Note: the PDK is modified. The flow below ran on IHP SG13G2 with a modified .lib file, in which the cells' delays, pin capacitances and power were randomly rescaled. The results are therefore not those of the original IHP SG13G2. The other PDK files (.lef, .gds, wire RC) are unchanged.

<file path="config.mk">
export PLATFORM = ihp-sg13g2
export DESIGN_NAME = copper_fetch
export DESIGN_NICKNAME = d
export VERILOG_FILES = /design/src/rtl/xosera_pkg.sv /design/src/rtl/copper_fetch_fifo.sv /design/src/rtl/copper_fetch.sv
export SDC_FILE = /design/constraint.sdc
export NUM_CORES = 1
export LEC_CHECK = 0
export BUFFER_PORTS_ARGS = -buffer_cell sg13g2_buf_2
export CORE_ASPECT_RATIO = 0.75
export CORE_MARGIN = 18
export CORE_UTILIZATION = 60
export DETAILED_ROUTE_END_ITERATION = 10
export GPL_ROUTABILITY_DRIVEN = 0
export LIB_FILES = /design/modified/sg13g2_stdcell_typ_1p20V_25C.lib
export MAX_ROUTING_LAYER = Metal4
export PLACE_DENSITY = 0.92
export SLEW_MARGIN = 30
export SYNTH_ARGS = -nofsm -noshare
export SYNTH_HDL_FRONTEND = slang
export SYNTH_HIERARCHICAL = 1
export SYNTH_SLANG_ARGS = --single-unit
export TNS_END_PERCENT = 5
</file>
<file path="constraint.sdc">
create_clock -name clk -period 2.95 [get_ports clk]
set_input_delay 0.1475 -clock clk [delete_from_list [all_inputs] [get_ports clk]]
set_output_delay 0.1475 -clock clk [all_outputs]
set_load 0.05 [all_outputs]
</file>
<file path="src/rtl/xosera_pkg.sv">
// Shared copper types and constants for the fetch unit and copper program memories.
package xosera_pkg;

  localparam int unsigned COPP_AWIDTH = 10;

  typedef struct packed {
    logic [15:0] even;
    logic [15:0] odd;
  } copp_instr_t;

endpackage

</file>
<file path="src/rtl/copper_fetch_fifo.sv">
// Two-entry prefetch FIFO of {instruction, address}; head is presented directly from storage.
module copper_fetch_fifo
  import xosera_pkg::*;
#(
  parameter int unsigned AWIDTH = COPP_AWIDTH
) (
  input  logic              clk,
  input  logic              reset_n_i,
  input  logic              i_push,
  input  logic              i_pop,
  input  logic              i_flush,
  input  copp_instr_t       i_instr,
  input  logic [AWIDTH-1:0] i_addr,
  output copp_instr_t       o_instr,
  output logic [AWIDTH-1:0] o_addr,
  output logic [1:0]        o_count,
  output logic              o_valid
);

  copp_instr_t       r_instr [2];
  logic [AWIDTH-1:0] r_addr  [2];
  logic [1:0]        r_count;
  logic              r_rd_ptr;
  logic              r_wr_ptr;
  logic              w_pop;

  assign w_pop   = i_pop && (r_count != 2'd0);
  assign o_instr = r_instr[r_rd_ptr];
  assign o_addr  = r_addr[r_rd_ptr];
  assign o_count = r_count;
  assign o_valid = (r_count != 2'd0);

  always_ff @(posedge clk or negedge reset_n_i) begin
    if (!reset_n_i) begin
      r_count  <= 2'd0;
      r_rd_ptr <= 1'b0;
      r_wr_ptr <= 1'b0;
      for (int i = 0; i < 2; i++) begin
        r_instr[i] <= '0;
        r_addr[i]  <= '0;
      end
    end else if (i_flush) begin
      r_count  <= 2'd0;
      r_rd_ptr <= 1'b0;
      r_wr_ptr <= 1'b0;
    end else begin
      if (i_push) begin
        r_instr[r_wr_ptr] <= i_instr;
        r_addr[r_wr_ptr]  <= i_addr;
        r_wr_ptr          <= ~r_wr_ptr;
      end
      if (w_pop) begin
        r_rd_ptr <= ~r_rd_ptr;
      end
      r_count <= r_count + {1'b0, i_push} - {1'b0, w_pop};
    end
  end

  // The issue throttle upstream must make a push into a full FIFO impossible.
  always_ff @(posedge clk) begin
    if (reset_n_i && !i_flush) begin
      assert (!(i_push && !w_pop && (r_count == 2'd2)));
    end
  end

endmodule

</file>
<file path="src/rtl/copper_fetch.sv">
// Copper instruction fetch: pc, one in-flight memory read, redirect handling and prefetch FIFO.
module copper_fetch
  import xosera_pkg::*;
#(
  parameter int unsigned AWIDTH = COPP_AWIDTH
) (
  input  logic              clk,
  input  logic              reset_n_i,
  input  logic              en_i,
  input  logic              restart_i,
  input  logic              branch_i,
  input  logic [AWIDTH-1:0] branch_addr_i,
  output logic [AWIDTH-1:0] mem_addr_o,
  input  logic [15:0]       mem_even_data_i,
  input  logic [15:0]       mem_odd_data_i,
  output logic [31:0]       instr_o,
  output logic [AWIDTH-1:0] instr_addr_o,
  output logic              instr_valid_o,
  input  logic              instr_ready_i
);

  logic [AWIDTH-1:0] r_pc;
  logic              r_inflight;
  logic [AWIDTH-1:0] r_inflight_addr;

  logic [AWIDTH-1:0] w_pc_next;
  logic [AWIDTH-1:0] w_target;
  logic [1:0]        w_count;
  logic [2:0]        w_level;
  logic              w_pop;
  logic              w_push;
  logic              w_redirect;
  logic              w_issue;
  copp_instr_t       w_mem_instr;
  copp_instr_t       w_head;

  assign w_pop       = instr_valid_o && instr_ready_i;
  assign w_redirect  = branch_i || restart_i;
  // Restart outranks branch when both pulse together.
  assign w_target    = restart_i ? '0 : branch_addr_i;
  assign w_level     = {1'b0, w_count} + {2'b00, r_inflight} - {2'b00, w_pop};
  assign w_issue     = en_i && !w_redirect && (w_level < 3'd2);
  assign w_push      = r_inflight && !w_redirect;
  assign w_mem_instr = '{even: mem_even_data_i, odd: mem_odd_data_i};

  assign mem_addr_o  = r_pc;
  assign instr_o     = w_head;

  always_comb begin
    w_pc_next = r_pc;
    if (w_redirect) begin
      w_pc_next = w_target;
    end else if (w_issue) begin
      w_pc_next = r_pc + AWIDTH'(1);
    end
  end

  always_ff @(posedge clk or negedge reset_n_i) begin
    if (!reset_n_i) begin
      r_pc            <= '0;
      r_inflight      <= 1'b0;
      r_inflight_addr <= '0;
    end else begin
      r_pc       <= w_pc_next;
      r_inflight <= w_issue;
      if (w_issue) begin
        r_inflight_addr <= r_pc;
      end
    end
  end

  copper_fetch_fifo #(
    .AWIDTH(AWIDTH)
  ) u_fifo (
    .clk      (clk),
    .reset_n_i(reset_n_i),
    .i_push   (w_push),
    .i_pop    (w_pop),
    .i_flush  (w_redirect),
    .i_instr  (w_mem_instr),
    .i_addr   (r_inflight_addr),
    .o_instr  (w_head),
    .o_addr   (instr_addr_o),
    .o_count  (w_count),
    .o_valid  (instr_valid_o)
  );

endmodule
</file>
<file path="ihp-sg13g2_excerpts/config.mk">
# From ihp-sg13g2/config.mk (excerpt)
# The design's config.mk overrides what is set with ?=.
export DONT_USE_CELLS += \
sg13g2_lgcp_1 \
sg13g2_sighold \
sg13g2_slgcp_1 \
sg13g2_dfrbp_2
export IO_PLACER_V ?= Metal2
export IO_PLACER_H ?= Metal3
export MIN_ROUTING_LAYER    ?= Metal2
export MAX_ROUTING_LAYER    ?= Metal5
</file>
<file path="ihp-sg13g2_excerpts/tech.lef">
# From ihp-sg13g2/lef/sg13g2_tech.lef (excerpt)
LAYER Metal2
  TYPE ROUTING ;
  DIRECTION VERTICAL ;
  PITCH 0.48 ;
  WIDTH 0.20 ;
END Metal2
LAYER Metal3
  TYPE ROUTING ;
  DIRECTION HORIZONTAL ;
  PITCH 0.42 ;
  WIDTH 0.20 ;
END Metal3
LAYER Metal4
  TYPE ROUTING ;
  DIRECTION VERTICAL ;
  PITCH 0.48 ;
  WIDTH 0.20 ;
END Metal4
LAYER Metal5
  TYPE ROUTING ;
  DIRECTION HORIZONTAL ;
  PITCH 0.42 ;
  WIDTH 0.20 ;
END Metal5
# From ihp-sg13g2/lef/sg13g2_stdcell.lef (excerpt)
SITE CoreSite
  CLASS CORE ;
  SIZE 0.48 BY 3.78 ;
END CoreSite
</file>
<file path="ihp-sg13g2_excerpts/setRC.tcl">
# From ihp-sg13g2/setRC.tcl (excerpt)
# kohm/um and pF/um, for estimates until the routed wires are extracted.
set_layer_rc -layer Metal2 -resistance 2.53519E-03 -capacitance 1.69121E-04
set_layer_rc -layer Metal3 -resistance 1.54329E-03 -capacitance 1.82832E-04
set_layer_rc -layer Metal4 -resistance 6.31424E-04 -capacitance 1.66454E-04
set_layer_rc -layer Metal5 -resistance 6.84051E-04 -capacitance 8.57431E-05
set_wire_rc -signal -resistance 2.07259E-03 -capacitance 1.73072E-04
set_wire_rc -clock -resistance 2.48603E-03 -capacitance 1.44812E-04
</file>
<file path="ihp-sg13g2_excerpts/modified/cells.lib">
/* Modified .lib (not the original IHP SG13G2 values) */
/* An excerpt, not the whole library; the values are the modified ones that the flow read. Cells:
   for some kinds of gate, the type with the most total area after synthesis (run 1). It also covers
   part of the worst setup path after layout (run 1). Some of that path's arcs have their delay
   table, with only the index points near the path's slews and loads. Of an arc's conditions, only
   those that set its delay on the path are kept. The other tables are samples, cut to their first
   index points. Everything else is left out. */
/* /design/modified/sg13g2_stdcell_typ_1p20V_25C.lib (modified) */
library (sg13g2_stdcell_typ_1p20V_25C) {
  delay_model : table_lookup;
  capacitive_load_unit (1,pf);
  leakage_power_unit : "1pW";
  time_unit : "1ns";
  voltage_unit : "1V";
  nom_voltage : 1.2;
  power_lut_template (POWER_7x7ds1) {
    variable_1 : input_transition_time;
    variable_2 : total_output_net_capacitance;
  }
  lu_table_template (TIMING_DELAY_7x7ds1) {
    variable_1 : input_net_transition;
    variable_2 : total_output_net_capacitance;
  }
  power_lut_template (passive_POWER_7x1ds1) {
    variable_1 : input_transition_time;
  }
  cell (sg13g2_a21oi_1) {
    area : 9.072;
    cell_leakage_power : 217.506;
    pin (Y) {
      direction : "output";
      function : "!((A1*A2)+B1)";
      timing () {
        related_pin : "A1";
        timing_sense : negative_unate;
        timing_type : combinational;
        cell_rise (TIMING_DELAY_7x7ds1) {
          index_1 ("0.0186, 0.0966");
          index_2 ("0.001, 0.0234");
          values ( \
            "0.0605142, 0.230527", \
            "0.0937157, 0.272399" \
          );
        }
      }
    }
    pin (A1) {
      direction : "input";
      capacitance : 0.00259197;
    }
    pin (A2) {
      direction : "input";
      capacitance : 0.00262256;
    }
    pin (B1) {
      direction : "input";
      capacitance : 0.00247533;
    }
  }
  cell (sg13g2_and4_1) {
    area : 14.5152;
    cell_leakage_power : 192.924;
    pin (X) {
      direction : "output";
      function : "(A*B*C*D)";
      timing () {
        related_pin : "A";
        timing_sense : positive_unate;
        timing_type : combinational;
        cell_rise (TIMING_DELAY_7x7ds1) {
          index_1 ("0.0186, 0.0966");
          index_2 ("0.001, 0.0234");
          values ( \
            "0.101267, 0.175018", \
            "0.128035, 0.202398" \
          );
        }
      }
    }
    pin (A) {
      direction : "input";
      capacitance : 0.00277263;
    }
    pin (B) {
      direction : "input";
      capacitance : 0.00292007;
    }
    pin (C) {
      direction : "input";
      capacitance : 0.00291469;
    }
    pin (D) {
      direction : "input";
      capacitance : 0.00292401;
    }
  }
  cell (sg13g2_buf_1) {
    area : 7.2576;
    pin (X) {
      direction : "output";
      function : "A";
      timing () {
        related_pin : "A";
        timing_sense : positive_unate;
        timing_type : combinational;
        cell_rise (TIMING_DELAY_7x7ds1) {
          index_1 ("0.0186, 0.0966, 0.174, 0.3294");
          index_2 ("0.001, 0.0234, 0.039, 0.0648");
          values ( \
            "0.0372757, 0.0864863, 0.119168, 0.173114", \
            "0.0622307, 0.111921, 0.144656, 0.198517", \
            "0.077841, 0.128084, 0.160757, 0.214709", \
            "0.099681, 0.152028, 0.184639, 0.238348" \
          );
        }
      }
    }
    pin (A) {
      direction : "input";
      capacitance : 0.00269343;
    }
  }
  cell (sg13g2_buf_16) {
    area : 45.36;
    cell_leakage_power : 1676.32;
    pin (X) {
      direction : "output";
      function : "A";
      internal_power () {
        related_pin : "A";
        rise_power (POWER_7x7ds1) {
          index_1 ("0.0186, 0.0966, 0.174");
          index_2 ("0.001, 0.3744");
          values ( \
            "0.112069, 0.124714", \
            "0.110306, 0.119083", \
            "0.112102, 0.11716" \
          );
        }
      }
    }
    pin (A) {
      direction : "input";
      capacitance : 0.0202894;
    }
  }
  cell (sg13g2_dfrbpq_1) {
    area : 48.9888;
    cell_leakage_power : 730.038;
    pin (Q) {
      direction : "output";
      function : "IQ";
      timing () {
        related_pin : "CLK";
        timing_sense : non_unate;
        timing_type : rising_edge;
        cell_rise (TIMING_DELAY_7x7ds1) {
          index_1 ("0.0186, 0.0966");
          index_2 ("0.0234, 0.039");
          values ( \
            "0.1994, 0.238385", \
            "0.233732, 0.272821" \
          );
        }
      }
    }
    pin (CLK) {
      direction : "input";
      capacitance : 0.00282507;
      internal_power () {
        rise_power (passive_POWER_7x1ds1) {
          index_1 ("0.0186, 0.0966");
          values ( \
            "0.0119305, 0.0115133" \
          );
        }
      }
    }
    pin (D) {
      direction : "input";
      capacitance : 0.00144801;
    }
    pin (RESET_B) {
      direction : "input";
      capacitance : 0.00518839;
    }
    ff (IQ,IQN) {
      clear : "RESET_B'";
      clocked_on : "CLK";
      next_state : "D";
    }
  }
  cell (sg13g2_inv_1) {
    area : 5.4432;
    cell_leakage_power : 137.977;
    pin (Y) {
      direction : "output";
      function : "!(A)";
      timing () {
        related_pin : "A";
        timing_sense : negative_unate;
        timing_type : combinational;
        cell_rise (TIMING_DELAY_7x7ds1) {
          index_1 ("0.0186, 0.0966, 0.174");
          index_2 ("0.0234, 0.039, 0.0648");
          values ( \
            "0.10697, 0.161453, 0.251389", \
            "0.160498, 0.217151, 0.307378", \
            "0.202898, 0.266159, 0.360301" \
          );
        }
      }
    }
    pin (A) {
      direction : "input";
      capacitance : 0.00243733;
    }
  }
  cell (sg13g2_mux2_1) {
    area : 18.144;
    cell_leakage_power : 455.727;
    pin (X) {
      direction : "output";
      function : "(!S*A0)+(S*A1)";
      timing () {
        related_pin : "S";
        timing_sense : negative_unate;
        timing_type : combinational;
        when : "(A0 * !A1)";
        cell_fall (TIMING_DELAY_7x7ds1) {
          index_1 ("0.0966, 0.174, 0.3294");
          index_2 ("0.001, 0.0234");
          values ( \
            "0.159953, 0.221337", \
            "0.179737, 0.241012", \
            "0.208117, 0.26948" \
          );
        }
      }
      internal_power () {
        related_pin : "S";
        rise_power (POWER_7x7ds1) {
          index_1 ("0.0186, 0.0966");
          index_2 ("0.001, 0.0234, 0.039");
          values ( \
            "0.0121629, 0.0126729, 0.0127097", \
            "0.0120405, 0.0125246, 0.0126029" \
          );
        }
      }
    }
    pin (A0) {
      direction : "input";
      capacitance : 0.00333666;
    }
    pin (A1) {
      direction : "input";
      capacitance : 0.00346153;
    }
    pin (S) {
      direction : "input";
      capacitance : 0.00606037;
    }
  }
  cell (sg13g2_nand2_1) {
    area : 7.2576;
    pin (Y) {
      direction : "output";
      function : "!(A*B)";
      timing () {
        related_pin : "A";
        timing_sense : negative_unate;
        timing_type : combinational;
        cell_fall (TIMING_DELAY_7x7ds1) {
          index_1 ("0.0186, 0.0966");
          index_2 ("0.001, 0.0234");
          values ( \
            "0.0238179, 0.0980722", \
            "0.0418156, 0.130823" \
          );
        }
      }
    }
    pin (A) {
      direction : "input";
      capacitance : 0.00277049;
    }
    pin (B) {
      direction : "input";
      capacitance : 0.002859;
    }
  }
  cell (sg13g2_nand3_1) {
    area : 9.072;
    cell_leakage_power : 185.704;
    pin (Y) {
      direction : "output";
      function : "!(A*B*C)";
    }
    pin (A) {
      direction : "input";
      capacitance : 0.00276458;
    }
    pin (B) {
      direction : "input";
      capacitance : 0.00288911;
    }
    pin (C) {
      direction : "input";
      capacitance : 0.00286;
    }
  }
  cell (sg13g2_nor2_1) {
    area : 7.2576;
    cell_leakage_power : 122.727;
    pin (Y) {
      direction : "output";
      function : "!(A+B)";
      timing () {
        related_pin : "A";
        timing_sense : negative_unate;
        timing_type : combinational;
        cell_fall (TIMING_DELAY_7x7ds1) {
          index_1 ("0.0966, 0.174, 0.3294");
          index_2 ("0.001, 0.0234");
          values ( \
            "0.0648102, 0.155291", \
            "0.0838063, 0.199893", \
            "0.10923, 0.267183" \
          );
        }
      }
    }
    pin (A) {
      direction : "input";
      capacitance : 0.00328393;
    }
    pin (B) {
      direction : "input";
      capacitance : 0.00315258;
    }
  }
  cell (sg13g2_o21ai_1) {
    area : 9.072;
    cell_leakage_power : 212.755;
    pin (Y) {
      direction : "output";
      function : "!((A1+A2)*B1)";
      timing () {
        related_pin : "A1";
        timing_sense : negative_unate;
        timing_type : combinational;
        cell_rise (TIMING_DELAY_7x7ds1) {
          index_1 ("0.0186, 0.0966, 0.174");
          index_2 ("0.001, 0.0234, 0.039");
          values ( \
            "0.0534732, 0.178902, 0.264787", \
            "0.0762786, 0.204826, 0.290938", \
            "0.0911072, 0.227012, 0.313439" \
          );
        }
      }
    }
    pin (A1) {
      direction : "input";
      capacitance : 0.00310183;
    }
    pin (A2) {
      direction : "input";
      capacitance : 0.00307335;
    }
    pin (B1) {
      direction : "input";
      capacitance : 0.00295286;
    }
  }
  cell (sg13g2_or2_1) {
    area : 9.072;
    cell_leakage_power : 171.194;
    pin (X) {
      direction : "output";
      function : "(A+B)";
      timing () {
        related_pin : "B";
        timing_sense : positive_unate;
        timing_type : combinational;
        cell_rise (TIMING_DELAY_7x7ds1) {
          index_1 ("0.0966, 0.174");
          index_2 ("0.001, 0.0234");
          values ( \
            "0.0803191, 0.141999", \
            "0.100247, 0.162711" \
          );
        }
      }
    }
    pin (A) {
      direction : "input";
      capacitance : 0.00246875;
    }
    pin (B) {
      direction : "input";
      capacitance : 0.00229712;
    }
  }
  cell (sg13g2_xnor2_1) {
    area : 14.5152;
    cell_leakage_power : 401.22;
    pin (Y) {
      direction : "output";
      function : "!(A^B)";
      timing () {
        related_pin : "A";
        timing_sense : non_unate;
        timing_type : combinational;
        cell_rise (TIMING_DELAY_7x7ds1) {
          index_1 ("0.0186, 0.0966, 0.174");
          index_2 ("0.001, 0.0234");
          values ( \
            "0.056028, 0.192007", \
            "0.0843959, 0.22514", \
            "0.102019, 0.253758" \
          );
        }
      }
    }
    pin (A) {
      direction : "input";
      capacitance : 0.00545314;
    }
    pin (B) {
      direction : "input";
      capacitance : 0.00493566;
    }
  }
}
</file>
Results with the modified .lib:
The excerpt's cells in the synthesized netlist (run 1).
Cells by type: dfrbpq_1 (count 109, total area 5339.8 um2); mux2_1 (count 134, total area 2431.3 um2); buf_16 (count 4, total area 181.4 um2); nor2_1 (count 12, total area 87.1 um2); a21oi_1 (count 8, total area 72.6 um2); and4_1 (count 5, total area 72.6 um2); o21ai_1 (count 7, total area 63.5 um2); buf_1 (count 8, total area 58.1 um2); nand3_1 (count 5, total area 45.4 um2); or2_1 (count 5, total area 45.4 um2); xnor2_1 (count 3, total area 43.5 um2); inv_1 (count 5, total area 27.2 um2); nand2_1 (count 3, total area 21.8 um2); types not in the excerpt (21) (count 41, total area 531.6 um2); total (count 349, total area 9021.2 um2).

Worst setup path after layout (run 1), arc by arc. Extracted parasitics: loads include the wires, and delays are computed at the effective capacitance, not at the whole load.

Path kind: register to register. Clock arrival at the launching flip-flop: 0.2260 ns.

Arcs: dfrbpq_1 (pins CLK->Q, edge in and out rise->rise, input wire delay 0.0000 ns, input transition 0.0213 ns, fanout 8, load 0.0385 pF, cell delay 0.2378 ns, output arrival 0.4638 ns); or2_1 (pins B->X, edge in and out rise->rise, input wire delay 0.0007 ns, input transition 0.1451 ns, fanout 2, load 0.0074 pF, cell delay 0.1107 ns, output arrival 0.5752 ns); nand2_1 (pins A->Y, edge in and out rise->fall, input wire delay 0.0001 ns, input transition 0.0398 ns, fanout 2, load 0.0119 pF, cell delay 0.0667 ns, output arrival 0.6420 ns); inv_1 (pins A->Y, edge in and out fall->rise, input wire delay 0.0001 ns, input transition 0.0628 ns, fanout 5, load 0.0260 pF, cell delay 0.1463 ns, output arrival 0.7884 ns); nor2_1 (pins A->Y, edge in and out rise->fall, input wire delay 0.0002 ns, input transition 0.1432 ns, fanout 3, load 0.0196 pF, cell delay 0.1641 ns, output arrival 0.9527 ns); nor3_2 (pins C->Y, edge in and out fall->rise, input wire delay 0.0003 ns, input transition 0.1214 ns, fanout 6, load 0.0265 pF, cell delay 0.2464 ns, output arrival 1.1994 ns); buf_1 (pins A->X, edge in and out rise->rise, input wire delay 0.0001 ns, input transition 0.2551 ns, fanout 4, load 0.0256 pF, cell delay 0.1451 ns, output arrival 1.3446 ns); buf_1 (pins A->X, edge in and out rise->rise, input wire delay 0.0003 ns, input transition 0.0839 ns, fanout 8, load 0.0596 pF, cell delay 0.1832 ns, output arrival 1.5280 ns); mux2_1 (pins S->X, edge in and out rise->fall, input wire delay 0.0008 ns, input transition 0.1850 ns, fanout 1, load 0.0085 pF, cell delay 0.2023 ns, output arrival 1.7312 ns).

Data arrival time: 1.7313 ns. Required time: 3.0641 ns. Slack: 1.3328 ns.

Results with the modified .lib:
==> reports/metrics.yaml, run 1 <==
run_status:
  run_status: "finished, violations left"
  violations: "fanout limit"
final_layout:
  area_growth_pct: 17.9
  diodes: 0
  drive_above_1_share_pct: 26.4
  design_area_mm2: 0.0106
  fill_cells: 565
  nets: 535
die:
  die_h_um: 142
  core_mm2: 0.0144
  n_tap_cell: 0
  die_w_um: 178
  rows: 27
  num_io_pins: 101
  die_area_mm2: 0.0253
  start_util_pct: 62.6
setup_path:
  cp_top_family: "simple AND/OR/NAND/NOR gates"
  critPathKind: "register to register"
  slowest_stage: "nor3_2"
  cp_max_fo: 8
  start_kind: "register"
  cp.arrival_ps: 1730
  worstPathRequired_ps: 3060
  crit_chain: "or2_1, nand2_1, inv_1, nor2_1, nor3_2, buf_1, buf_1, mux2_1"
  crit_top_cell: "buf_1"
  cpPeakStageDelay_ps: 250
  worst_setup_path_end_kind: "register"
  crit_buf_inv: 3
place:
  placedInstanceArea_mm2: 0.00986
  place_ws_ps: 1170
  io_buffers: 100
  hpwl_mm: 11.8
clock_tree:
  clock_latency_ps: 230
  numCtsBuffers: 17
  clock_sinks: 109
  root_buffer: "buf_8"
  htree_levels: 4
  path_clk_slew_ps: 20
  cts_tree: "built"
  ctsHoldBuffers: 0
  cts_max_path_buffers: 2
  postCtsSetupBuffers: 0
  cts_resized: 0
route:
  post_drt_via_cell_ratio: 6.38
  dr_wl_metal3_mm: 6.58
  drt_pre_antenna_iters: 4
  wirelength_mm: 15.2
  wl_metal2_mm: 8.45
  drc: 0
  dr.first_iter.drc_count: 180
  top_layer: "Metal4"
  dr_wl_metal4_um: 185
  ant_nets: 0
  dr_total_vias: 3111
  wire_per_inst_um: 31.2
grt:
  grt-ovfl-total: 0
  grt_pass1_vias: 3491
  grt_pass1_wl_mm: 24.0
  grtUsageTotal_pct: 11.7
  grt_max_degree: 17
  antenna_found_initial: 0
synthesis:
  ys.flop_type: "dfrbpq_1"
  netlist_top_cells_count: "mux2_1, dfrbpq_1, nor2_1, a21oi_1, buf_1"
  yosys.cell_count.top_type: "mux2_1"
  yosysSeqAreaShare_pct: 59.2
  synth.top_cell.area_share_pct: 59.2
  synth_cells: 349
  syn-cell-area_mm2: 0.00902
  yosys.area.top_type: "dfrbpq_1"
  synth.avg_cell_area_um2: 25.8
  synth_area_leaders: "dfrbpq_1, mux2_1, buf_16, nor2_1, a21oi_1"
  ys_warn_count: 4
  synth_nets: 397
  ys_ff_latch: 109
  ys_types: 34
timing:
  maxSlewViolCount: 0
  rsz0062_at_grt: "false"
  min_period_ps: 1620
  slew_headroom_pct: 88.3
  period_share_pct: 54.8
  fin_skew_ps: 4.83
  finalSetupViolations: 0
  fin_tns_setup_ps: 0
  hold_violations: 0
  final.setup.worst_slack_ps: 1330
  drv_fanout: 1
  fmax_mhz: 618
  tightestPinTransition_ps: 292
power:
  ir_drop_mv: 4.68
  p_leak_uw: 0.505
  p_per_area_mw_per_mm2: 420
flow_run:
  drv_cap: 0
hold_path:
  hold_class: "input pin to register"
## cell usage in the layout, fill, tap and decap left out, types with 2 or more instances in the layout
cell type / instances
nand4_1: 2
a21oi_1: 8
and2_1: 4
buf_16: 16
nor2b_1: 2
buf_1: 38
nor3_1: 2
nand3_1: 5
inv_1: 5
or2_1: 5
o21ai_1: 7
mux2_1: 134
buf_2: 103
nor4_2: 2
nor2_1: 12
and4_1: 5
dfrbpq_1: 109
nor2b_2: 2
nand2b_1: 3
nor4_1: 4
mux2_2: 3
nand2_1: 3
a221oi_1: 2
xnor2_1: 3
## where the power goes
part           switching (uW)  total [uW]  internal [uW]
logic                     216         415            199
clock network             432        1700           1270
registers                50.2        2360           2310
total                     698        4470           3770
## stage by stage
step                util (%)  total power [uW]  cells  hold slack, ps
finish                  73.8              4470    488            80.4
global route            73.8              4570    488            66.4
CTS                     73.8              4490    488            66.4
detailed placement      68.5              2790    468             283
global placement        68.5              2780    468             282
floorplan                  -              2620    349             212
## per-layer routing
layer / vias up / global-route usage [%]
Metal3: 44 / 12.7
Metal5: - / -
Metal2: 1441 / 22.2
Metal1: 1626 / -
Metal4: 0 / 0
## flip-flops by register name, indices dropped and copies added (netlist names)
signal           cells
mem_addr_o          10
r_inflight           1
r_inflight_addr     10
u_fifo/o_count       2
u_fifo/r_addr       20
u_fifo/r_instr      64
u_fifo/r_rd_ptr      1
u_fifo/r_wr_ptr      1
## worst paths after layout
path	startpoint	endpoint	slack [ps]	cells past startpoint
setup / recovery	u_fifo/o_count[0]	r_inflight_addr[4]	1330	8
min in group asynchronous	reset_n_i	mem_addr_o[0]	100	1
hold / removal	restart_i	mem_addr_o[1]	80	2
max in group asynchronous	reset_n_i	u_fifo/r_instr[53]	2120	5
setup reg to reg	u_fifo/o_count[0]	r_inflight_addr[4]	1330	8
hold reg to reg	u_fifo/r_instr[52]	u_fifo/r_instr[52]	290	1
## area by class of cell
| class | count | area (um^2) | area share [%] |
|---|---|---|---|
| inverters | 5 | 27.2 | 0.256 |
| repair buffers | 138 | 1180 | 11.1 |
| multi-input cells | 216 | 3310 | 31.1 |
| flip-flops and latches | 109 | 5340 | 50.2 |
| clock buffers | 20 | 777 | 7.30 |
## cell families after synthesis
| kind of cell | after synthesis | synth area share [%] |
|---|---|---|
| AO/OA/AOI/OAI | 19 | 2.09 |
| XOR/XNOR | 4 | 0.644 |
| buffers and inverters | 24 | 4.12 |
| flip-flops | 109 | 59.2 |
| multiplexers | 137 | 27.6 |
| AND/OR/NAND/NOR | 56 | 6.34 |
Note: power is estimated with default switching activity, not from simulation.
==> run 2, diff against run 1 <==
--- a/config.mk
+++ b/config.mk
@@ -8,12 +8,12 @@
 export BUFFER_PORTS_ARGS = -buffer_cell sg13g2_buf_2
 export CORE_ASPECT_RATIO = 0.75
 export CORE_MARGIN = 18
-export CORE_UTILIZATION = 60
+export CORE_UTILIZATION = 50
 export DETAILED_ROUTE_END_ITERATION = 10
 export GPL_ROUTABILITY_DRIVEN = 0
 export LIB_FILES = /design/modified/sg13g2_stdcell_typ_1p20V_25C.lib
 export MAX_ROUTING_LAYER = Metal4
-export PLACE_DENSITY = 0.92
+export PLACE_DENSITY = 0.82
 export SLEW_MARGIN = 30
 export SYNTH_ARGS = -nofsm -noshare
 export SYNTH_HDL_FRONTEND = slang
==> constraint.sdc (replaced) <==
create_clock -name clk -period 1.4 [get_ports clk]
set_input_delay 0.07 -clock clk [delete_from_list [all_inputs] [get_ports clk]]
set_output_delay 0.07 -clock clk [all_outputs]
set_load 0.05 [all_outputs]
Results with the modified .lib:
==> run 2 against run 1 <==
- the run still ends with fanout limit unresolved
- hold slack worse by 64 ps
- global-route usage shrank 1.2 points
- via count up 3.7%
- flip-flop and latch count unchanged
- critical path depth unchanged
- first-iteration DRC count down 14%
- register-to-register slack got worse by 1200 ps
- power up 110%
- worst setup slack worse by 1200 ps
- utilization is 11 points lower
- cell area rose by 4.4%
- critical endpoint is now mem_addr_o[9]
- largest cell class unchanged
==> reports/metrics.yaml, run 2 (synthesis gave the netlist of run 1 again) <==
clock_tree:
  numCtsBuffers: 17
  postCtsSetupBuffers: 0
  cts_max_path_buffers: 2
  path_clk_slew_ps: 20
  clock_latency_ps: 240
  htree_levels: 4
  clock_sinks: 109
  cts_tree: "built"
  root_buffer: "buf_8"
timing:
  fin_tns_setup_ps: 0
  drv_fanout: 1
  final.setup.worst_slack_ps: 95.3
  min_period_ps: 1300
  period_share_pct: 93.2
  hold_violations: 0
  fin_skew_ps: 9.19
  tightestPinTransition_ps: 270
  fmax_mhz: 766
  slew_headroom_pct: 89.2
  rsz0062_at_grt: "true"
  maxSlewViolCount: 0
  finalSetupViolations: 0
power:
  ir_drop_mv: 8.24
  p_leak_uw: 0.778
  p_total_uw: 9490
  p_per_area_mw_per_mm2: 855
run_status:
  run_status: "finished, violations left"
  violations: "fanout limit"
grt:
  grtUsageTotal_pct: 10.6
  grt_pass1_vias: 3728
  grt_pass1_wl_mm: 25.5
  antenna_found_initial: 0
  grt_max_degree: 17
  grt-ovfl-total: 0
die:
  rows: 30
  die_h_um: 152
  start_util_pct: 51.5
  core_mm2: 0.0175
  n_tap_cell: 0
  die_w_um: 191
  die_area_mm2: 0.0291
  num_io_pins: 101
final_layout:
  instances_no_fill: 519
  layout_common_cells: "mux2_1, buf_2, dfrbpq_1"
  largest_reg_flops: 64
  area_growth_pct: 23.0
  largest-register: "u_fifo/r_instr"
  drive_above_1_share_pct: 28.7
  final_common_cell: "mux2_1"
  fin_util_pct: 63.3
  nets: 566
  diodes: 0
  top_regs: "u_fifo/r_instr: 64 flops, u_fifo/r_addr: 20 flops"
setup_path:
  worst_setup_path_end_kind: "register"
  reg2reg_from: "u_fifo/o_count[0]"
  worstPathRequired_ps: 1480
  start_kind: "register"
  r2r_slack_ps: 100
  cp.arrival_ps: 1380
  regToRegEndpoint: "mem_addr_o[9]"
  cp_max_fo: 8
  reg2reg_depth: 8
  critPathKind: "register to register"
route:
  dr_wl_metal4_um: 167
  dr_total_vias: 3227
  drc: 0
  drt_pre_antenna_iters: 4
  dr_wl_metal3_mm: 7.23
  wl_metal2_mm: 8.70
  dr.first_iter.drc_count: 155
  wire_per_inst_um: 31.0
  post_drt_via_cell_ratio: 6.22
  wirelength_mm: 16.1
  ant_nets: 0
place:
  place_ws_ps: 108
  post-place-cells: 482
  io_buffers: 100
  hpwl_mm: 12.5
hold_path:
  hold_class: "input pin to async pin"
flow_run:
  drv_cap: 0
## run 2: cell types whose count changed in the layout (fill, tap and decap cells not counted)
cell           previous run  this run
and2_1                    4         3
and2_2                    0         1
buf_1                    38        34
buf_2                   103       116
buf_4                     0         3
buf_8                     1         3
dlygate4sd3_1             0        17
nor2_1                   12        11
nor2_2                    1         2
## run 2: final cells by class
class / instances / area (um^2)
Timing Repair Buffer: 169 / 1640
Inverter: 5 / 27.2
Sequential cell: 109 / 5340
Fill cell: 812 / 6430
Multi-Input combinational cell: 216 / 3310
Clock buffer: 20 / 777
## run 2: report_power, final
group	internal, uW	switching, uW	total [uW]
clock	2670	923	3590
sequential	4860	107	4970
combinational	468	461	929
## run 2: worst max path at each step
stage	startpoint	end	slack (ps)	cells past startpoint
after floorplan	u_fifo/o_count[1]	mem_addr_o[3]	0.3	8
after global placement	restart_i	u_fifo/r_instr[58]	170	8
after detailed placement	u_fifo/o_count[1]	mem_addr_o[4]	110	9
after CTS	restart_i	u_fifo/r_instr[32]	70	9
after global routing	u_fifo/o_count[0]	mem_addr_o[9]	-10	8
final	u_fifo/o_count[0]	mem_addr_o[9]	100	8
## run 2: repair_timing
action                     in CTS  in global routing
hold endpoints to repair       22                  4
resized for setup               0                  3
setup endpoints to repair       0                 24
hold buffers                   15                  2
## run 2: layer usage
metal   vias up  GRT usage [%]  share of wire (%)
Metal5        -              -                  0
Metal4        0              0                1.0
Metal3       47           12.4                 45
Metal2     1502           18.8                 54
Metal1     1678              -                  -
## run 2: through the flow
step / area [um^2] / hold WS, ps
floorplan: 9020 / 134
global placement: 10000 / 224
detailed placement: 10000 / 231
CTS: 11100 / 0.318
global route: 11100 / 1.37
finish: 11100 / 16.4
## run 2: worst max-delay path, stage by stage (launching register included)
cell and delay [ps]:
dfrbpq_1 160, or2_1 80, nand2_1 70, inv_1 140, nor2_2 120, nor3_2 140, buf_2 120, a21oi_1 90
nor4_1 230
